$ cat config.mk
export PLATFORM = asap7
export DESIGN_NAME = arbitrated_drain
export DESIGN_NICKNAME = d
export VERILOG_FILES = /design/src/rtl/arbitrated_drain.sv
export SDC_FILE = /design/constraint.sdc
export NUM_CORES = 1
export LEC_CHECK = 0
export BUFFER_PORTS_ARGS = -buffer_cell BUFx2_ASAP7_75t_R
export CORE_AREA = 1 1 9.6 9.8
export CORNER = BC
export CTS_CLUSTER_DIAMETER = 5
export DETAILED_ROUTE_END_ITERATION = 10
export DIE_AREA = 0 0 10.6 10.8
export PLACE_DENSITY = 0.9
export SYNTH_ARGS = -nofsm -noshare
export SYNTH_HDL_FRONTEND = slang
export SYNTH_SLANG_ARGS = --single-unit
$ cat constraint.sdc
# times in ps, capacitances in fF
create_clock -name clk -period 550 [get_ports clk]
set_input_delay 82.5 -clock clk [delete_from_list [all_inputs] [get_ports clk]]
set_output_delay 82.5 -clock clk [all_outputs]
set_load 10 [all_outputs]
$ cat src/rtl/arbitrated_drain.sv
// Receive-side endpoint of the arbitrated FIFO bank: tags granted words,
// buffers them FWFT and caps per-source occupancy.
module arbitrated_drain #(
  parameter int NUM_FIFOS   = 4,
  parameter int WIDTH       = 8,
  parameter int DEPTH       = 4,
  parameter int MAX_PER_SRC = 2,
  parameter int TAGWIDTH    = (NUM_FIFOS > 1) ? $clog2(NUM_FIFOS) : 1
) (
  input  logic                 clk,
  input  logic                 rst,
  input  logic [NUM_FIFOS-1:0] src_en,
  input  logic [NUM_FIFOS-1:0] gnt,
  input  logic [WIDTH-1:0]     data_in,
  output logic [NUM_FIFOS-1:0] reqs,
  output logic                 out_vld,
  input  logic                 out_rdy,
  output logic [WIDTH-1:0]     out_data,
  output logic [TAGWIDTH-1:0]  out_tag,
  output logic                 protocol_err
);

  localparam int PW = $clog2(DEPTH);
  localparam int CW = $clog2(DEPTH + 1);
  localparam int SW = $clog2(MAX_PER_SRC + 1);
  localparam int EW = TAGWIDTH + WIDTH;

  logic [EW-1:0]       r_mem [DEPTH];
  logic [PW-1:0]       r_wr;
  logic [PW-1:0]       r_rd;
  logic [CW-1:0]       r_count;
  logic [SW-1:0]       r_src_cnt [NUM_FIFOS];
  logic                r_err;

  logic                w_space;
  logic                w_onehot;
  logic                w_push;
  logic                w_bad;
  logic                w_pop;
  logic [TAGWIDTH-1:0] w_tag;
  logic [EW-1:0]       w_head;
  logic [NUM_FIFOS-1:0] w_inc;
  logic [NUM_FIFOS-1:0] w_dec;

  // reqs must stay independent of gnt/out_rdy to avoid a loop via the arbiter
  assign w_space = (r_count < CW'(DEPTH));

  always_comb begin
    reqs = '0;
    for (int i = 0; i < NUM_FIFOS; i++) begin
      reqs[i] = !rst && src_en[i] && w_space &&
                (r_src_cnt[i] < SW'(MAX_PER_SRC));
    end
  end

  always_comb begin
    w_tag = '0;
    for (int i = 0; i < NUM_FIFOS; i++) begin
      if (gnt[i]) w_tag = TAGWIDTH'(i);
    end
  end

  assign w_onehot = (gnt != '0) && ((gnt & (gnt - 1'b1)) == '0);
  assign w_push   = w_onehot && ((gnt & ~reqs) == '0);
  assign w_bad    = (gnt != '0) && !w_push;

  assign w_head   = r_mem[r_rd];
  assign out_vld  = (r_count != '0);
  assign out_data = w_head[WIDTH-1:0];
  assign out_tag  = w_head[EW-1:WIDTH];
  assign w_pop    = out_vld && out_rdy;
  assign protocol_err = r_err;

  always_comb begin
    w_inc = '0;
    w_dec = '0;
    for (int i = 0; i < NUM_FIFOS; i++) begin
      w_inc[i] = w_push && gnt[i];
      w_dec[i] = w_pop && (out_tag == TAGWIDTH'(i));
    end
  end

  always_ff @(posedge clk) begin
    if (w_push) r_mem[r_wr] <= {w_tag, data_in};
  end

  always_ff @(posedge clk) begin
    if (rst) begin
      r_wr    <= '0;
      r_rd    <= '0;
      r_count <= '0;
      r_err   <= 1'b0;
      for (int i = 0; i < NUM_FIFOS; i++) r_src_cnt[i] <= '0;
    end else begin
      if (w_push) r_wr <= r_wr + PW'(1);
      if (w_pop)  r_rd <= r_rd + PW'(1);
      if (w_push && !w_pop)      r_count <= r_count + CW'(1);
      else if (!w_push && w_pop) r_count <= r_count - CW'(1);
      if (w_bad) r_err <= 1'b1;
      for (int i = 0; i < NUM_FIFOS; i++) begin
        unique case ({w_inc[i], w_dec[i]})
          2'b10:   r_src_cnt[i] <= r_src_cnt[i] + SW'(1);
          2'b01:   r_src_cnt[i] <= r_src_cnt[i] - SW'(1);
          default: r_src_cnt[i] <= r_src_cnt[i];
        endcase
      end
    end
  end

endmodule

==> results of run 1 <==
[layout make-up]
class | count | area, µm²
multi-input cells | 244 | 26.1
repair buffers | 34 | 2.48
clock inverters | 1 | 0.0729
inverters | 26 | 1.17
flip-flops and latches | 58 | 16.9
fillers | 387 | 23.7
well taps | 64 | 1.87
clock buffers | 15 | 1.41
[registers in the layout, indices dropped and copies added, names as in the netlist, named ones only]
name	flops
r_src_cnt	8
r_mem	40
r_wr	2
r_count	3
r_rd	2
protocol_err	1
[power groups by stage]
stage / Clock (µW) / Combinational [µW] / Sequential (µW)
3_3_place_gp: 0 / 137 / 203
3_5_place_dp: 0 / 138 / 204
5_1_grt: 120 / 143 / 198
6_report: 114 / 138 / 197
4_1_cts: 115 / 139 / 197
2_1_floorplan: 0 / 119 / 201
[routing by layer]
layer,vias up,routed length (µm),track usage [%]
M7,-,0,0
M5,2,27,3.17
M3,140,394,18.3
M4,32,63,2.71
M6,0,0,0
M2,1712,297,18.6
M1,1244,-,-
[tightest hold or removal path, stage by stage (launching register included)]
cell,delay (ps)
DFFHQNx1,41
OAI21x1,8
AOI21x1,7
[cells in the mapped netlist (3+ instances only)]
| cell type | number |
|---|---|
| XNOR2x2 | 5 |
| AO211x2 | 4 |
| AO21x1 | 19 |
| NAND2x1 | 60 |
| AND3x1 | 9 |
| AOI211x1 | 7 |
| OA21x2 | 42 |
| AOI21x1 | 5 |
| BUFx3 | 6 |
| DFFHQNx1 | 58 |
| OR2x2 | 12 |
| OR4x1 | 8 |
| INVx1 | 24 |
| AO31x2 | 3 |
| BUFx2 | 8 |
| AND4x1 | 7 |
| OA211x2 | 8 |
| OR3x1 | 6 |
| NAND3x1 | 5 |
| OAI21x1 | 15 |
| AND2x2 | 18 |
[through the flow]
| step | area, µm² | setup WS, ps | hold WS [ps] | std cells | power (µW) |
|---|---|---|---|---|---|
| 6_report | 50.1 | 156 | 42.7 | 442 | 450 |
| 5_1_grt | 50.1 | 146 | 45.4 | 442 | 461 |
| 4_1_cts | 50.1 | 157 | 42.8 | 442 | 451 |
| 3_5_place_dp | 48.6 | 206 | 42.7 | 426 | 342 |
| 3_3_place_gp | 48.6 | 211 | 41.7 | 426 | 340 |
| 2_1_floorplan | 45.7 | 278 | 40.7 | 345 | 320 |
[cells by family after synthesis]
family	count (synthesis)
AND/OR/NAND/NOR	130
AO/OA/AOI/OAI	108
flip-flops	58
buffers and inverters	43
XOR/XNOR	6
[how the worst max path moves through the flow]
stage | startpoint | endpoint | slack, ps | cells after the start
final | flip-flop | out_tag[1] | 156 | 5
after global routing | flip-flop | out_tag[1] | 146 | 5
after CTS | flip-flop | out_tag[1] | 157 | 5
after detailed placement | flip-flop | out_tag[1] | 206 | 5
after global placement | flip-flop | out_tag[1] | 211 | 5
after floorplan | rst | reqs[3] | 278 | 4
==> metrics.cfg, run 1 <==
[finish]
antenna_cells = 0
final_common_cell = NAND2x1
drive_above_1_share_pct = 38.9
final_cell_mix = NAND2x1, DFFHQNx1, BUFx2, OA21x2, INVx1
nets = 392
utilization_pct = 67.9
syn_to_final_growth_pct = 9.44

[global_routing]
track_usage_pct = 8.80
grt_max_degree = 30
grt_overflow = 0
grt_pass1_wl_um = 1280
grt_pass1_vias = 2983

[power]
intPower_uw = 297
p_clk_share_pct = 25.4
power_density_mw_per_mm2 = 8990
irDropWorstVdd_mv = 2.27
comb_power_share_pct = 30.8
switchingPower_uw = 153
power_frac_seq_pct = 43.8
sw_frac_of_total_pct = 34.0
leakage_uw = 0.0319

[synthesis]
synth_comb_area_leader = compound AO/OA/AOI/OAI gates
synth_fp_nets = 364
synth-compound-area-share_pct = 28.2
synthAdderAreaFrac_pct = 0
yosysWarnings = 1
ys_seq_area_share_pct = 37.0
ys_types = 33
synth_area_leaders = DFFHQNx1, NAND2x1, OA21x2, OAI21x1, AO21x1
ys.flop_type = DFFHQNx1
yosys.area_share.xor_xnor_pct = 2.10
yosysTopAreaCell = DFFHQNx1
synthesis.instances = 345
synth_area_um2 = 45.7
ys_ff_latch = 58
yosysTopAreaCellShare_pct = 37.0
async_flop_share_pct = 0
synthSimpleGateAreaFrac_pct = 26.8
synth_area_per_cell_um2 = 0.133

[setup_path]
cpMaxStageDelayCell = DFFHQNx1
cpPeakStageDelay_ps = 98
cp_max_fo = 29
timing_worst_setup_path_type = flip-flop to output port
worst-endpoint-required_ps = 468
reg2reg_depth = 6
worst-path-buf-inv = 3
critPathArrivalTime_ps = 311
cp_top_family = buffers and inverters
cp_cell_sequence = INVx2 > AO211x2 > AND2x2 > INVx1 > BUFx2
cp-start-kind = flip-flop
end_kind = output port
rrSetupSlack_ps = 238
r2r-end = r_src_cnt[0][0]

[drt]
initialDrtViolationCount = 56
drtAntennaViolNets = 0
drt-total-wl_um = 783
dr.pass1.iters = 2
drt-wirelength-per-cell_um = 1.77
vias = 3130
vias_per_cell = 7.08
drc_errors = 0

[sta]
finalMaxSlewViolations = 0
hold_violations = 0
fin_crit_ps = 394
fmaxAchievable_ghz = 2.54
rsz0062_at_grt = false
setup_viol = 0
tightest_slew_ps = 164
fin_skew_ps = 3.75
fin_crit_sh_pct = 71.6
tns_ps = 0
max-slew-margin-rel_pct = 48.9

[flow_run]
drv_cap = 0

[run_status]
status = complete, no violations

[clock_tree]
cts.sinks = 58
postCtsSetupBuffers = 0
root_buffer = BUFx2
cts_tree = built
holdBufCountCts = 0
clkTransAtPathRegs_ps = 21
clk-insertion-delay-late_ps = 45
cts_buffer_depth = 2
cts_made_buffers = 9
htreeDepth = 3
ctsResizeCount = 0

[hold_path]
min_path_cells = 2
min_to = r_src_cnt[1][1]
hold_start = r_src_cnt[1][1]
min_path_type = flip-flop to flip-flop

[floorplan]
die_area_um2 = 114
rows = 32
start_util_pct = 62.0
coreArea_um2 = 73.7
io_pins = 35
die_width_um = 10.6
die_h_um = 10.8

[placed_design]
hpwl_um = 549
io_buffers = 34
place_congestion = 0.585

Power figures use the tool's default switching activity.
==> run 2, diff against run 1 <==
--- a/config.mk
+++ b/config.mk
@@ -6,12 +6,12 @@
 export NUM_CORES = 1
 export LEC_CHECK = 0
 export BUFFER_PORTS_ARGS = -buffer_cell BUFx2_ASAP7_75t_R
-export CORE_AREA = 1 1 9.6 9.8
+export CORE_AREA = 1 1 10.4 10.6
 export CORNER = BC
 export CTS_CLUSTER_DIAMETER = 5
 export DETAILED_ROUTE_END_ITERATION = 10
-export DIE_AREA = 0 0 10.6 10.8
-export PLACE_DENSITY = 0.9
+export DIE_AREA = 0 0 11.4 11.6
+export PLACE_DENSITY = 0.81
 export SYNTH_ARGS = -nofsm -noshare
 export SYNTH_HDL_FRONTEND = slang
 export SYNTH_SLANG_ARGS = --single-unit
==> constraint.sdc (replaced) <==
# times in ps, capacitances in fF
create_clock -name clk -period 330 [get_ports clk]
set_input_delay 49.5 -clock clk [delete_from_list [all_inputs] [get_ports clk]]
set_output_delay 49.5 -clock clk [all_outputs]
set_load 10 [all_outputs]
==> metrics.cfg, run 2 (synthesis gave the netlist of run 1 again) <==
[power]
leakage_uw = 0.0327
irDropWorstVdd_mv = 3.21
power_density_mw_per_mm2 = 14200
comb_power_share_pct = 32.5
sw_frac_of_total_pct = 36.2
power_frac_seq_pct = 45.2
p_clk_share_pct = 22.4
switchingPower_uw = 261
intPower_uw = 460

[floorplan]
start_util_pct = 51.8
die_h_um = 11.6
die_area_um2 = 132
coreArea_um2 = 88.3
rows = 35
die_width_um = 11.4
io_pins = 35

[placed_design]
io_buffers = 34
hpwl_um = 551
dp_cells = 439
place_congestion = 0.580

[hold_path]
min_to = r_src_cnt[3][1]
hold_start = rst
min_path_cells = 2
min_path_type = primary input to flip-flop

[sta]
fin_crit_ps = 288
tightest_slew_ps = 65.7
setup_viol = 0
fin_crit_sh_pct = 87.2
fmaxAchievable_ghz = 3.48
finalMaxSlewViolations = 0
fin_skew_ps = 3.21
hold_violations = 0
whs_ps = 20.3
rsz0062_at_grt = false
max-slew-margin-rel_pct = 79.5
tns_ps = 0

[drt]
wl_m2_um = 304
drtAntennaViolNets = 0
wl_m3_um = 373
dr.pass1.iters = 2
drc_errors = 0
wl_m4_um = 63
initialDrtViolationCount = 39
vias_per_cell = 6.72
drt-total-wl_um = 769
vias = 3057
drt-wirelength-per-cell_um = 1.69

[setup_path]
reg2reg_depth = 8
r2r-end = r_mem[3][4]
worst-endpoint-required_ps = 281
timing_worst_setup_path_type = flip-flop to output port
r2r-start = r_count[2]
rrSetupSlack_ps = 89
end_kind = output port
critPathArrivalTime_ps = 238
cp_max_fo = 28
cp-start-kind = flip-flop

[finish]
multi_input_area_um2 = 26.1
final_common_cell = NAND2x1
top_regs = r_mem (40), r_src_cnt (8), r_count (3)
antenna_cells = 0
regMostFlops = r_mem
stdcell_count = 455
drive_above_1_share_pct = 40.0
num-fill-cells = 457
largest_reg_flops = 40
regArea_um2 = 16.9
final_cell_mix = NAND2x1, DFFHQNx1, BUFx2, OA21x2, INVx1
syn_to_final_growth_pct = 10.6
nets = 399

[clock_tree]
cts_made_buffers = 9
cts_buffer_depth = 2
postCtsSetupBuffers = 0
ctsResizeCount = 0
cts.sinks = 58
htreeDepth = 3
cts_tree = built
holdBufCountCts = 0
clk-insertion-delay-late_ps = 45
root_buffer = BUFx2
clkTransAtPathRegs_ps = 22

[global_routing]
grt_max_degree = 29
grt_pass1_vias = 2958
track_usage_pct = 7.34
grt_overflow = 0
grt_use_m3_pct = 14.7
grt.busiest_layer = M2
grt_pass1_wl_um = 1280
use_m4_pct = 2.42
grtUsagem2_pct = 16.0

[flow_run]
drv_cap = 0

[run_status]
status = complete, no violations

-- run 2: final cells by class --
class | instances | area share [%]
Tap cell | 70 | 4.03
Sequential cell | 58 | 33.4
Inverter | 26 | 2.31
Clock buffer | 12 | 1.82
Clock inverter | 4 | 0.634
Multi-Input combinational cell | 244 | 51.7
Timing Repair Buffer | 41 | 6.11
-- run 2: power by group through the flow --
stage	Sequential, µW	Clock [µW]	Combinational (µW)
floorplan	335	0	198
global placement	337	0	232
detailed placement	337	0	234
CTS	326	163	235
global route	327	172	242
finish	325	161	234
-- run 2: per-stage QoR --
stage                     worst slack (ps)  cell area (µm²)  power (µW)  utilization, %
after CTS                             41.0             50.6         724            57.3
after global placement                65.2             49.4         569            55.9
after global routing                  31.0             50.6         742            57.3
after detailed placement              62.8             49.4         571            55.9
final                                 42.3             50.6         720            57.3
after floorplan                        106             45.7         533               -
-- run 2: worst max-delay path, stage by stage (launching register included) --
cell and delay, ps:
DFFHQNx1 44, BUFx3 35, AND2x2 25, AO211x2 19
AND2x2 22, INVx1 15, BUFx2 29
-- run 2: how the worst max path moves through the flow --
stage,from,to,slack [ps],cells past startpoint
2_1_floorplan,flip-flop,r_src_cnt[2][1],106,8
3_3_place_gp,rst,r_mem[2][0],65,8
3_5_place_dp,rst,r_mem[2][5],63,8
4_1_cts,flip-flop,out_tag[1],41,6
5_1_grt,flip-flop,out_tag[1],31,6
6_report,flip-flop,out_tag[1],42,6
-- run 2: metal layers --
layer  vias up  share of wire, %
M4          31               8.2
M6           0                 0
M7           -                 0
M2        1632                40
M1        1258                 -
M3         136                49
M5           0               3.6
==> run 3, diff against run 2 <==
--- a/config.mk
+++ b/config.mk
@@ -12,6 +12,7 @@
 export DETAILED_ROUTE_END_ITERATION = 10
 export DIE_AREA = 0 0 11.4 11.6
 export PLACE_DENSITY = 0.81
+export SLEW_MARGIN = 10
 export SYNTH_ARGS = -nofsm -noshare
 export SYNTH_HDL_FRONTEND = slang
 export SYNTH_SLANG_ARGS = --single-unit
==> constraint.sdc (replaced) <==
# times in ps, capacitances in fF
create_clock -name clk -period 330 [get_ports clk]
set_input_delay 49.5 -clock clk [delete_from_list [all_inputs] [get_ports clk]]
set_output_delay 49.5 -clock clk [all_outputs]
set_load 1 [all_outputs]
==> metrics.cfg, run 3 (synthesis gave the netlist of run 1 again) <==
[run_status]
status = complete, no violations

[drt]
dr.pass1.iters = 4
drt-wirelength-per-cell_um = 1.69
initialDrtViolationCount = 86
vias = 3111
drc_errors = 0
vias_per_cell = 6.84
drt-total-wl_um = 769
drtAntennaViolNets = 0

[clock_tree]
holdBufCountCts = 0
cts_tree = built
cts_made_buffers = 9
clkTransAtPathRegs_ps = 27
cts.sinks = 58
cts_buffer_depth = 2
postCtsSetupBuffers = 0
htreeDepth = 3
root_buffer = BUFx2
clk-insertion-delay-late_ps = 46
ctsResizeCount = 0

[sta]
setup_viol = 0
whs_ps = 18.0
fin_crit_sh_pct = 93.8
tns_ps = 0
worst_slack_ps = 20.4
hold_violations = 0
fin_skew_ps = 4.77
fmaxAchievable_ghz = 3.23
fin_crit_ps = 310
finalMaxSlewViolations = 0
tightest_slew_ps = 89.1
rsz0062_at_grt = false
max-slew-margin-rel_pct = 72.2

[power]
leakage_uw = 0.0337
irDropWorstVdd_mv = 3.12
power_density_mw_per_mm2 = 14700

[floorplan]
die_h_um = 11.6
coreArea_um2 = 88.3
die_width_um = 11.4
die_area_um2 = 132
rows = 35
start_util_pct = 51.8
io_pins = 35

[finish]
antenna_cells = 0
drive_above_1_share_pct = 40.0
final_common_cell = NAND2x1
final_cell_mix = NAND2x1, DFFHQNx1, BUFx2, OA21x2, INVx1
regMostFlops = r_mem
syn_to_final_growth_pct = 12.6
utilization_pct = 58.3
top_regs = r_mem (40), r_src_cnt (8), r_count (3)
largest_reg_flops = 40
nets = 399

[placed_design]
hpwl_um = 537
io_buffers = 34
pre_cts_slack_ps = 61.8
place_congestion = 0.569

[setup_path]
timing_worst_setup_path_type = flip-flop to output port
worst-endpoint-required_ps = 281
cp_max_fo = 16
end_kind = output port
rrSetupSlack_ps = 64
critPathArrivalTime_ps = 260
cp-start-kind = flip-flop

[global_routing]
track_usage_pct = 7.44
grt_pass1_vias = 2951
grt_pass1_wl_um = 1310
grt_max_degree = 22
grt_overflow = 0

[hold_path]
min_path_type = primary input to flip-flop

[flow_run]
drv_cap = 0

run 3: cell count changes in the layout (fill, tap and decap cells not counted):
| cell | previous run | this run |
|---|---|---|
| INVx6 | 0 | 1 |
| INVx3 | 3 | 2 |
| INVx5 | 1 | 0 |
| BUFx2 | 45 | 43 |
| BUFx12 | 0 | 1 |
| BUFx24 | 0 | 2 |
run 3: layout make-up:
| cell class | instances | area (µm²) |
|---|---|---|
| Clock inverter | 3 | 0.262 |
| Sequential cell | 58 | 16.9 |
| Inverter | 26 | 1.17 |
| Timing Repair Buffer | 41 | 3.09 |
| Multi-Input combinational cell | 244 | 26.1 |
| Tap cell | 70 | 2.04 |
| Fill cell | 439 | 36.8 |
| Clock buffer | 13 | 1.88 |
run 3: critical path: stages (launching register included):
cell and delay (ps):
DFFHQNx1 72, INVx2 52, AO211x2 31, AND2x2 22, INVx1 15, BUFx2 18
run 3: final timing paths:
kind / startpoint / to / cells past startpoint
max: flip-flop / out_tag[1] / 5
min: rst / r_src_cnt[3][1] / 2
max reg2reg: flip-flop / r_src_cnt[0][0] / 6
min reg2reg: r_src_cnt[1][1] / r_src_cnt[1][1] / 2
run 3: layer usage:
layer	vias up	track usage [%]	routed length (µm)
M1	1258	-	-
M2	1687	16.4	307
M3	132	14.6	372
M4	34	2.66	57
M5	0	2.68	31
M6	0	0	0
M7	-	0	0
run 3: report_power, final:
group / leakage, µW / internal [µW] / switching (µW)
clock: 0.00182 / 150 / 112
combinational: 0.0238 / 96.3 / 74.4
sequential: 0.00811 / 304 / 21.9
total: 0.0337 / 550 / 208
run 3: stage by stage:
stage	total power, µW	instance area (µm²)	cells
after floorplan	469	45.7	345
final	759	51.5	455
after global placement	506	49.4	439
after global routing	779	51.5	455
after CTS	761	51.5	455
after detailed placement	508	49.4	439
